**src/rtl/ncsp_mash_combiner.sv**
```systemverilog
// MASH 1-1-1 noise-cancellation combiner: forms the cancellation offset from the
// three quantizer carries, adds the integer divide value and emits a clipped ratio.
module ncsp_mash_combiner #(
    parameter int P_N_WIDTH = 8,
    parameter int P_DIV_MIN = 8,
    parameter int P_DIV_MAX = 255,
    parameter int P_WARMUP  = 8
) (
    input  logic                 i_clk,
    input  logic                 i_ff_rst,
    input  logic                 i_en,
    input  logic                 i_quantize1,
    input  logic                 i_quantize2,
    input  logic                 i_quantize3,
    input  logic [P_N_WIDTH-1:0] i_int_n,
    input  logic                 i_int_load,
    input  logic                 i_clr_cnt,
    output logic [P_N_WIDTH-1:0] o_div_ratio,
    output logic                 o_div_valid,
    output logic [3:0]           o_offset,
    output logic                 o_clip,
    output logic [7:0]           o_clip_cnt
);

    localparam int SW = P_N_WIDTH + 2;
    localparam logic [7:0]           WARM_LAST = 8'(P_WARMUP - 1);
    localparam logic signed [SW-1:0] DIV_MIN_S = SW'(P_DIV_MIN);
    localparam logic signed [SW-1:0] DIV_MAX_S = SW'(P_DIV_MAX);

    typedef enum logic [1:0] {
        S_IDLE,
        S_WARMUP,
        S_RUN
    } state_t;

    state_t state_q, state_d;
    logic [7:0] wcnt_q, wcnt_d;

    logic [2:0] q_in;
    logic [2:0] smp_q, smp_d;   // q[k]
    logic [2:0] h1_q, h1_d;     // q[k-1]
    logic [2:0] h2_q, h2_d;     // q[k-2]
    logic       shift_en;

    logic [3:0] off_q, off_d;
    logic [3:0] off_sum;
    logic       sval_q, sval_d;
    logic       v1_q, v1_d;

    logic [P_N_WIDTH-1:0] n_act_q, n_act_d;
    logic [P_N_WIDTH-1:0] ratio_q, ratio_d;
    logic                 valid_q, valid_d;
    logic                 clip_q, clip_d;
    logic [7:0]           cnt_q, cnt_d;
    logic [SW-1:0]        off_ext;
    logic [SW-1:0]        sum;

    // State machine: dropping i_en wins over every other transition
    always_comb begin
        state_d = state_q;
        wcnt_d  = wcnt_q;
        if (!i_en) begin
            state_d = S_IDLE;
        end else begin
            case (state_q)
                S_IDLE: begin
                    state_d = S_WARMUP;
                    wcnt_d  = 8'd0;
                end
                S_WARMUP: begin
                    if (wcnt_q == WARM_LAST) begin
                        state_d = S_RUN;
                    end else begin
                        wcnt_d = wcnt_q + 8'd1;
                    end
                end
                S_RUN:   state_d = S_RUN;
                default: state_d = S_IDLE;
            endcase
        end
    end

    assign shift_en = i_en && (state_q != S_IDLE);
    assign q_in     = {i_quantize3, i_quantize2, i_quantize1};

    generate
        for (genvar gi = 0; gi < 3; gi++) begin : g_hist
            assign smp_d[gi] = shift_en & q_in[gi];
            assign h1_d[gi]  = shift_en & smp_q[gi];
            assign h2_d[gi]  = shift_en & h1_q[gi];
        end
    endgenerate

    // 4-bit modular sum is exact two's complement since the result lies in -3..+4
    always_comb begin
        off_sum = {3'b000, h2_q[0]}
                + {3'b000, h1_q[1]} - {3'b000, h2_q[1]}
                + {3'b000, smp_q[2]} - {2'b00, h1_q[2], 1'b0} + {3'b000, h2_q[2]};
        off_d   = shift_en ? off_sum : 4'd0;
        sval_d  = (state_d == S_RUN);
        v1_d    = i_en & sval_q;
        valid_d = i_en & v1_q;
        n_act_d = i_int_load ? i_int_n : n_act_q;
    end

    // Outside an active sequence the ratio is the bare integer value
    always_comb begin
        off_ext = shift_en ? {{(SW-4){off_q[3]}}, off_q} : '0;
        sum     = {2'b00, n_act_q} + off_ext;
        ratio_d = sum[P_N_WIDTH-1:0];
        clip_d  = 1'b0;
        if ($signed(sum) < DIV_MIN_S) begin
            ratio_d = P_N_WIDTH'(P_DIV_MIN);
            clip_d  = 1'b1;
        end else if ($signed(sum) > DIV_MAX_S) begin
            ratio_d = P_N_WIDTH'(P_DIV_MAX);
            clip_d  = 1'b1;
        end
    end

    always_comb begin
        cnt_d = cnt_q;
        if (i_clr_cnt) begin
            cnt_d = 8'd0;
        end else if (clip_d && (cnt_q != 8'hFF)) begin
            cnt_d = cnt_q + 8'd1;
        end
    end

    always_ff @(posedge i_clk) begin
        if (i_ff_rst) begin
            state_q <= S_IDLE;
            wcnt_q  <= 8'd0;
            smp_q   <= 3'b000;
            h1_q    <= 3'b000;
            h2_q    <= 3'b000;
            off_q   <= 4'd0;
            sval_q  <= 1'b0;
            v1_q    <= 1'b0;
            n_act_q <= '0;
            ratio_q <= '0;
            valid_q <= 1'b0;
            clip_q  <= 1'b0;
            cnt_q   <= 8'd0;
        end else begin
            state_q <= state_d;
            wcnt_q  <= wcnt_d;
            smp_q   <= smp_d;
            h1_q    <= h1_d;
            h2_q    <= h2_d;
            off_q   <= off_d;
            sval_q  <= sval_d;
            v1_q    <= v1_d;
            n_act_q <= n_act_d;
            ratio_q <= ratio_d;
            valid_q <= valid_d;
            clip_q  <= clip_d;
            cnt_q   <= cnt_d;
        end
    end

    assign o_div_ratio = ratio_q;
    assign o_div_valid = valid_q;
    assign o_offset    = off_q;
    assign o_clip      = clip_q;
    assign o_clip_cnt  = cnt_q;

endmodule

```
**config.mk**
```make
export PLATFORM = ihp-sg13g2
export DESIGN_NAME = ncsp_mash_combiner
export DESIGN_NICKNAME = d
export VERILOG_FILES = /design/src/rtl/ncsp_mash_combiner.sv
export SDC_FILE = /design/constraint.sdc
export NUM_CORES = 1
export LEC_CHECK = 0
export BUFFER_PORTS_ARGS = -buffer_cell sg13g2_buf_2
export CORE_MARGIN = 22
export CORE_UTILIZATION = 47
export CTS_BUF_LIST = sg13g2_buf_4
export DETAILED_ROUTE_END_ITERATION = 10
export GPL_TIMING_DRIVEN = 0
export PLACE_DENSITY = 0.68
export SLEW_MARGIN = 20
export SYNTH_ARGS = -nofsm -noshare
export SYNTH_HDL_FRONTEND = slang
export SYNTH_SLANG_ARGS = --single-unit
```
**constraint.sdc**
```tcl
create_clock -name i_clk -period 1.65 [get_ports i_clk]
set_clock_uncertainty 0.05 [all_clocks]
set_input_delay 0.0825 -clock i_clk [delete_from_list [all_inputs] [get_ports i_clk]]
set_output_delay 0.0825 -clock i_clk [all_outputs]
set_load 0.02 [all_outputs]
```
==> impl_metrics.yaml, run 1 <==
outcome:
  outcome: "finished clean"
synthesis:
  yosys.area.top_type: "dfrbpq_1"
  synth_top_area_share_pct: 50.3
  yosys_warnings: 1
  synth-seq-cells: 50
  synth_flop_cell: "dfrbpq_1"
  ys_seq_area_share_pct: 50.3
  synth.area.top_cells: "dfrbpq_1 (50%), nor2_1 (5.4%), a21oi_1 (5.0%)"
  netlist_area_mm2: 0.00487
  ys_types: 32
  synth.most_common_cell: "dfrbpq_1"
  syn_avg_cell_area_um2: 16.1
  synth_common_cells: "dfrbpq_1 (50), nor2_1 (36), a21oi_1 (27), nand2_1 (22), and2_1 (19)"
  synthCells: 303
detailed_routing:
  wl_metal4_um: 451
  wl_metal2_um: 4880
  wl_per_cell_um: 19.6
  vias: 2307
  drc: 0
  wl_metal3_um: 3290
  drt_iter0_drc: 111
  via_per_inst: 5.24
  totalWireLength_um: 8620
  first_pass_iters: 4
  postRouteAntennaNets: 0
die:
  taps: 0
  row_count: 26
  initial_utilization_pct: 48.9
  die_w_um: 146
  io_pins: 38
  die_h_um: 146
  dieArea_mm2: 0.0213
  core-area_mm2: 0.00995
power_and_ir_drop:
  p_leak_nw: 265
  ir_drop_mv: 2.66
  powerDensity_mw_per_mm2: 380
critical_path:
  crit_slowest_cell: "dfrbpq_2"
  required_ns: 1.73
  timing.rr.end: "o_clip_cnt[3]"
  crit_chain: "buf_8 -> o21ai_1 -> buf_4 -> buf_8 -> or3_1 -> a21oi_2 -> nand4_1 -> buf_2 -> nor2b_1 -> mux2_1 -> or3_1"
  r2r_setup_slack_ns: 0.03
  rr_worst_depth: 11
  arrival_ns: 1.70
  slowest_delay_ns: 0.21
  critPathCaptureType: "flip-flop"
  crit_fanout: 8
  start_kind: "flip-flop"
  path_class: "reg2reg"
  timing.rr.start: "state_q[0]"
final_layout:
  final_cells: 440
  stdcell_area_mm2: 0.00619
  utilization_pct: 62.2
  nFillCells: 526
  area_delta_synth_final_pct: 27.0
  diodes: 0
  drive_gt1_share_pct: 15.9
  fin_nets: 452
global_route:
  gr-usage-metal2_pct: 15.3
  grt_overflow_total: 0
  grt_use_metal4_pct: 0.369
  busiest_layer: "Metal2"
  grt_pass1_vias: 2246
  grt_pass1_wl_um: 13400
  antenna_found_initial: 0
  grt_max_degree: 9
  track_usage_pct: 5.59
  grt.metal3_usage_pct: 7.68
min_path:
  holdPathEnd: "n_act_q[2]"
  hold_path_depth: 3
  worstHoldPathType: "in2reg"
  min-delay-start: "i_int_load"
clocking:
  cts_buffer_depth: 2
  htree_levels: 3
  clk_pin_slew_ns: 0.05
  cts_buffers: 9
  cts-root-buf: "buf_4"
  cts_tree: "built"
  cts_sinks: 50
  clock_latency_ns: 0.24
timing:
  finalMaxSlewViolations: 0
  setup-violations-final: 0
  whs_ns: 0.0521
  period_share_pct: 98.4
  period_needed_ns: 1.62
  max_clock_freq_mhz: 616
  max_slew.worst_pin.slew_ns: 0.316
  drv_fanout: 0
  relSlewSlack_pct: 87.4
  tns_ns: 0
  final_hold_viol_count: 0
placement:
  gp_congestion: 0.481
  placed_cell_area_mm2: 0.00567
  io_buffers: 37
  place_inst: 404
  place_hpwl_um: 6280
job:
  drv_cap: 0
-- placed cells by master, fill, tap and decap left out, types with 10 or more instances in the layout --
master and count:
nor2_1 36, o21ai_1 10, nand3_1 14, xnor2_1 12, dfrbpq_1 49, and2_1 19
dlygate4sd3_1 11, tiehi 50, a21oi_1 27, buf_4 14, inv_1 17, nand2b_1 13
buf_2 44, buf_1 22, nand2_1 22
-- timing repair --
action,4_1_cts,5_1_grt
hold endpoints to repair,11,0
resized for setup,10,8
setup buffers,6,5
pin swaps,5,5
hold buffers,11,0
setup endpoints to repair,17,9
-- metal layers --
metal | share of wire (%) | vias to the layer above
Metal4 | 5.2 | 0
Metal5 | 0 | -
Metal3 | 38 | 56
Metal1 | - | 1301
Metal2 | 57 | 950
-- sequential cells by signal, indices dropped and copies added (netlist names) --
| register | count |
|---|---|
| wcnt_q | 8 |
| o_clip_cnt | 8 |
| state_q | 2 |
| n_act_q | 8 |
| v1_q | 1 |
| h2_q | 3 |
| o_clip | 1 |
| h1_q | 3 |
| o_offset | 4 |
| o_div_valid | 1 |
| o_div_ratio | 8 |
| smp_q | 3 |
-- metrics by stage --
stage / setup WS [ns] / total power [mW]
floorplan: 0.161 / 1.80
global placement: -0.0260 / 1.84
detailed placement: -0.401 / 1.85
CTS: 0.00814 / 2.36
global route: -0.0629 / 2.44
finish: 0.0269 / 2.35
-- logic make-up (layout without fill, tap and decap cells) --
logic type / count (synthesis) / count (layout) / share of synthesized area [%]
XOR/XNOR: 15 / 15 / 4.47
AND/OR/NAND/NOR: 157 / 157 / 29.3
other: 1 / 50 / 0.149
flip-flops: 50 / 50 / 50.3
multiplexers: 3 / 3 / 1.12
AO/OA/AOI/OAI: 55 / 55 / 11.3
buffers and inverters: 22 / 110 / 3.43
-- worst max path at each step --
stage	start	endpoint	slack [ns]	cells after the start
finish	state_q[0]	o_clip_cnt[3]	0.03	11
floorplan	o_offset[1]	o_clip_cnt[3]	0.16	8
CTS	state_q[0]	o_clip_cnt[6]	0.008	12
detailed placement	state_q[0]	o_clip_cnt[0]	-0.40	11
global route	state_q[0]	o_clip_cnt[3]	-0.06	11
global placement	state_q[0]	o_clip_cnt[3]	-0.03	8
-- final cells by class --
type | count | area [um^2] | share of cell area [%]
Clock buffer | 9 | 131 | 2.11
Sequential cell | 50 | 2450 | 39.6
Tie cell | 50 | 363 | 5.87
Multi-Input combinational cell | 230 | 2290 | 37.0
Inverter | 11 | 59.9 | 0.968
Buffer | 11 | 107 | 1.73
Timing Repair Buffer | 73 | 751 | 12.1
Clock inverter | 6 | 32.7 | 0.528
-- report_power, final --
| group | total (mW) | switching (mW) | internal, mW |
|---|---|---|---|
| Combinational | 0.183 | 0.0967 | 0.0867 |
| Clock | 0.494 | 0.281 | 0.212 |
| Sequential | 1.68 | 0.0116 | 1.66 |
-- critical path: cells and delay by family, from the launching register on --
family / cells / cell delay, ns
AO/OA/AOI/OAI: 2 / 0.19
buffers and inverters: 4 / 0.41
AND/OR/NAND/NOR: 4 / 0.55
flip-flops: 1 / 0.21
multiplexers: 1 / 0.11
(Power assumes the default switching activity.)
==> inputs of run 2 (changes only) <==
--- a/config.mk
+++ b/config.mk
@@ -12,6 +12,7 @@
 export DETAILED_ROUTE_END_ITERATION = 10
 export GPL_TIMING_DRIVEN = 0
 export PLACE_DENSITY = 0.68
+export REMOVE_ABC_BUFFERS = 1
 export SLEW_MARGIN = 20
 export SYNTH_ARGS = -nofsm -noshare
 export SYNTH_HDL_FRONTEND = slang
==> run 2 against run 1 <==
Effect of this change: sequential cell count stayed put; power decreased by 0.24%; die area stayed put; core utilization increased by 0.38 points; critical path type unchanged; largest cell class unchanged; largest power group unchanged.
==> impl_metrics.yaml, run 2 (synthesis results as in run 1) <==
outcome:
  outcome: "finished clean"
critical_path:
  path_class: "reg2reg"
  crit_fanout: 8
  crit_chain: "buf_8 -> o21ai_1 -> buf_2 -> buf_8 -> or3_1 -> a21oi_2 -> nand4_1 -> buf_2 -> nor2b_2 -> mux2_1 -> or3_1"
  slowest_delay_ns: 0.20
  arrival_ns: 1.67
  crit_slowest_cell: "dfrbpq_2"
  critPathCaptureType: "flip-flop"
  start_kind: "flip-flop"
  r2r_setup_slack_ns: 0.05
  required_ns: 1.72
timing:
  final_hold_viol_count: 0
  tns_ns: 0
  period_share_pct: 96.9
  drv_fanout: 0
  max_slew.worst_pin.slew_ns: 0.290
  max_clock_freq_mhz: 625
  period_needed_ns: 1.60
  setup-violations-final: 0
  finalMaxSlewViolations: 0
  relSlewSlack_pct: 88.4
  rsz0062_at_grt: "true"
  worst_slack_ns: 0.0508
die:
  die_w_um: 146
  taps: 0
  core-area_mm2: 0.00995
  dieArea_mm2: 0.0213
  io_pins: 38
  row_count: 26
  initial_utilization_pct: 48.9
  die_h_um: 146
global_route:
  gr-usage-metal2_pct: 16.0
  antenna_found_initial: 0
  grt_pass1_wl_um: 14100
  busiest_layer: "Metal2"
  grt_overflow_total: 0
  grt_pass1_vias: 2305
  grt_max_degree: 9
  track_usage_pct: 5.82
  grt.metal3_usage_pct: 8.26
  grt_use_metal4_pct: 0
clocking:
  cts-root-buf: "buf_4"
  clock_latency_ns: 0.23
  cts_sinks: 50
  cts_tree: "built"
  htree_levels: 3
  cts_buffers: 9
  cts_buffer_depth: 2
  clk_pin_slew_ns: 0.05
detailed_routing:
  postRouteAntennaNets: 0
  wl_per_cell_um: 19.7
  totalWireLength_um: 8840
  vias: 2396
  via_per_inst: 5.35
  first_pass_iters: 4
  drc: 0
  drt_iter0_drc: 139
placement:
  post-place-ws_ns: -0.306
  gp_congestion: 0.489
  place_hpwl_um: 6300
  io_buffers: 37
min_path:
  worstHoldPathType: "in2reg"
final_layout:
  drive_gt1_share_pct: 14.7
  mostFrequentLayoutCells: "tiehi (50), dfrbpq_1 (49), buf_2 (42)"
  diodes: 0
  utilization_pct: 62.5
  area_delta_synth_final_pct: 27.8
  fin_nets: 460
  layout_commonest_cell: "tiehi"
job:
  drv_cap: 0
power_and_ir_drop:
  p_leak_nw: 259
  powerDensity_mw_per_mm2: 377
  ir_drop_mv: 2.47
  power_mw: 2.35
==> run 2: cell count changes in the layout (fill, tap and decap cells not counted), sizes merged <==
cell         change
dlygate4sd3      +1
buf              +7
==> run 2: what timing repair did <==
action / in CTS / in global routing
pin swaps: 4 / 12
gates cloned: 0 / 0
setup buffers: 14 / 8
hold endpoints to repair: 11 / 0
endpoints found under the setup margin: 17 / 15
hold buffers: 12 / 0
gates resized for setup: 10 / 9
==> run 2: area by class of cell <==
cell class,count,area (um^2)
clock inverter,6,32.7
inverter,11,59.9
clock buffer,9,131
timing repair buffer,92,893
fill,540,3730
multi-input combinational,230,2300
sequential,50,2450
tie,50,363
==> run 2: stage by stage <==
stage,hold WS (ns),std cells,area [um^2]
final,0.0576,448,6230
after global routing,0.0468,448,6230
after global placement,0.184,378,5460
after CTS,0.0489,440,6100
after floorplan,0.0852,341,5120
after detailed placement,0.185,399,5610
==> run 2: layer usage <==
layer   share of wire (%)  vias to the layer above  wire length (um)
Metal1                  -                     1316                 -
Metal2                 58                     1024              5150
Metal3                 38                       52              3390
Metal4                2.9                        4               257
Metal5               0.46                        -                41
==> run 2: worst max-delay path, delay by kind of cell, from the launching register on <==
family / cells / cell delay, ns
buffers and inverters: 4 / 0.43
muxes: 1 / 0.11
DFF: 1 / 0.20
and+or+nand+nor: 4 / 0.52
AOI/OAI and AO/OA: 2 / 0.16
==> run 2: path summary, 6_finish.rpt <==
check,from,endpoint,depth (start not counted)
worst max-delay path,state_q[0],o_clip_cnt[3],11
worst min-delay path,i_ff_rst,n_act_q[3],3
worst max register to register,state_q[0],o_clip_cnt[3],11
worst min register to register,v1_q,o_div_valid,1
==> run 2: power by group <==
group	internal [mW]	total (mW)	switching, mW
clock network	0.212	0.486	0.273
logic	0.0856	0.185	0.0995
registers	1.66	1.68	0.0117
total	1.96	2.35	0.384
==> inputs of run 3 (changes only) <==
==> constraint.sdc (replaced) <==
create_clock -name i_clk -period 1.96 [get_ports i_clk]
set_clock_uncertainty 0.05 [all_clocks]
set_input_delay 0.098 -clock i_clk [delete_from_list [all_inputs] [get_ports i_clk]]
set_output_delay 0.098 -clock i_clk [all_outputs]
set_load 0.02 [all_outputs]
==> run 3 against run 2 <==
Effect of this change: routed wire length down 4.9%; count of clock-buffer cells in the layout unchanged; non-clock buffer count down 22; sequential cell count unchanged; global-route usage down 0.17 points; via count down 3.3%; power down 16%; sequential share of layout area up 1.6 points; first-iteration DRC count up 5.0%; core utilization down 2.5 points; die area unchanged; critical path type unchanged; largest power group unchanged.
==> impl_metrics.yaml, run 3 (synthesis results as in run 1) <==
outcome:
  outcome: "finished clean"
die:
  core-area_mm2: 0.00995
  initial_utilization_pct: 48.9
  row_count: 26
  dieArea_mm2: 0.0213
  die_w_um: 146
  die_h_um: 146
  taps: 0
  io_pins: 38
placement:
  io_buffers: 37
  gp_congestion: 0.489
  place_hpwl_um: 6300
  post-place-ws_ns: 0.00417
global_route:
  grt_overflow_total: 0
  grt_pass1_vias: 2271
  grt_max_degree: 9
  grt_pass1_wl_um: 13700
  track_usage_pct: 5.66
  antenna_found_initial: 0
clocking:
  clk_pin_slew_ns: 0.05
  cts_tree: "built"
  htree_levels: 3
  cts_buffers: 9
  cts_setup_buffers: 0
  cts-root-buf: "buf_4"
  clock_latency_ns: 0.23
  cts_buffer_depth: 2
  cts_sinks: 50
final_layout:
  area_delta_synth_final_pct: 22.6
  multiInputGateArea_mm2: 0.00225
  fin_nets: 438
  mostFrequentLayoutCells: "dfrbpq_1 (50), tiehi (50), buf_2 (41)"
  nFillCells: 560
  regArea_mm2: 0.00245
  diodes: 0
  drive_gt1_share_pct: 12.7
critical_path:
  slowest_delay_ns: 0.20
  crit_buf_inv: 4
  setup.worst_path.start: "state_q[0]"
  crit_chain: "buf_2 -> o21ai_1 -> buf_1 -> buf_2 -> or3_1 -> a21oi_2 -> nand4_1 -> buf_2 -> nor2b_1 -> mux2_1 -> or3_1"
  timing.rr.start: "state_q[0]"
  start_kind: "flip-flop"
  required_ns: 2.03
  critPathCaptureType: "flip-flop"
  cp_top_family: "simple AND/OR/NAND/NOR gates"
  crit_top_cell: "buf_2"
  path_class: "reg2reg"
  arrival_ns: 1.90
  crit_slowest_cell: "dfrbpq_1"
  crit_fanout: 8
timing:
  finalMaxSlewViolations: 0
  rsz0062_at_grt: "false"
  relSlewSlack_pct: 87.5
  period_share_pct: 93.2
  max_clock_freq_mhz: 548
  drv_fanout: 0
  final_hold_viol_count: 0
  period_needed_ns: 1.83
  setup-violations-final: 0
  max_slew.worst_pin.slew_ns: 0.312
  worst_slack_ns: 0.134
detailed_routing:
  via_per_inst: 5.44
  postRouteAntennaNets: 0
  totalWireLength_um: 8400
  drc: 0
  vias: 2317
  first_pass_iters: 4
  wl_per_cell_um: 19.7
  drt_iter0_drc: 146
power_and_ir_drop:
  p_leak_nw: 271
  ir_drop_mv: 2.43
  powerDensity_mw_per_mm2: 328
  power_mw: 1.96
min_path:
  min-delay-start: "i_ff_rst"
  worstHoldPathType: "in2reg"
job:
  drv_cap: 0
-- run 3: per-stage QoR --
stage | setup TNS, ns | instance area [um^2] | hold WS (ns) | cells | util, %
final | 0 | 5970 | 0.0734 | 426 | 60.0
after detailed placement | 0 | 5610 | 0.198 | 399 | 56.3
after floorplan | 0 | 5120 | 0.101 | 341 | -
after CTS | 0 | 5970 | 0.0644 | 426 | 60.0
after global placement | -0.498 | 5460 | 0.196 | 378 | 54.8
after global routing | 0 | 5970 | 0.0623 | 426 | 60.0
-- run 3: repair_timing --
item / CTS / global route
gates resized for setup: 1 / 3
endpoints found under the hold margin: 11 / 0
hold buffers: 12 / 0
setup endpoints to repair: 1 / 15
-- run 3: report_power, final --
part / switching (mW) / internal (mW) / total [mW]
sequential: 0.00943 / 1.40 / 1.41
clock: 0.231 / 0.179 / 0.410
combinational: 0.0788 / 0.0622 / 0.141
total: 0.319 / 1.64 / 1.96
-- run 3: path summary, 6_finish.rpt --
check	slack [ns]	end	cells past startpoint
setup / recovery	0.13	o_clip_cnt[3]	11
hold / removal	0.07	n_act_q[3]	3
setup reg to reg	0.13	o_clip_cnt[3]	11
hold reg to reg	0.21	o_div_valid	1
-- run 3: layer usage --
metal   wire [um]  GRT usage, %
Metal2       4800          15.4
Metal3       3260          8.16
Metal4        339             0
Metal5          0             0
-- run 3: layout make-up --
cell class,count,share of cell area [%]
Clock inverter,6,0.547
Inverter,11,1.00
Multi-Input combinational cell,230,37.6
Sequential cell,50,41.0
Tie cell,50,6.07
Timing Repair Buffer,70,11.6
Clock buffer,9,2.19
-- run 3: tightest hold or removal path: cells and delay by family --
kind	cells	cell delay, ns
compound gates	1	0.05
buf+inv	2	0.17
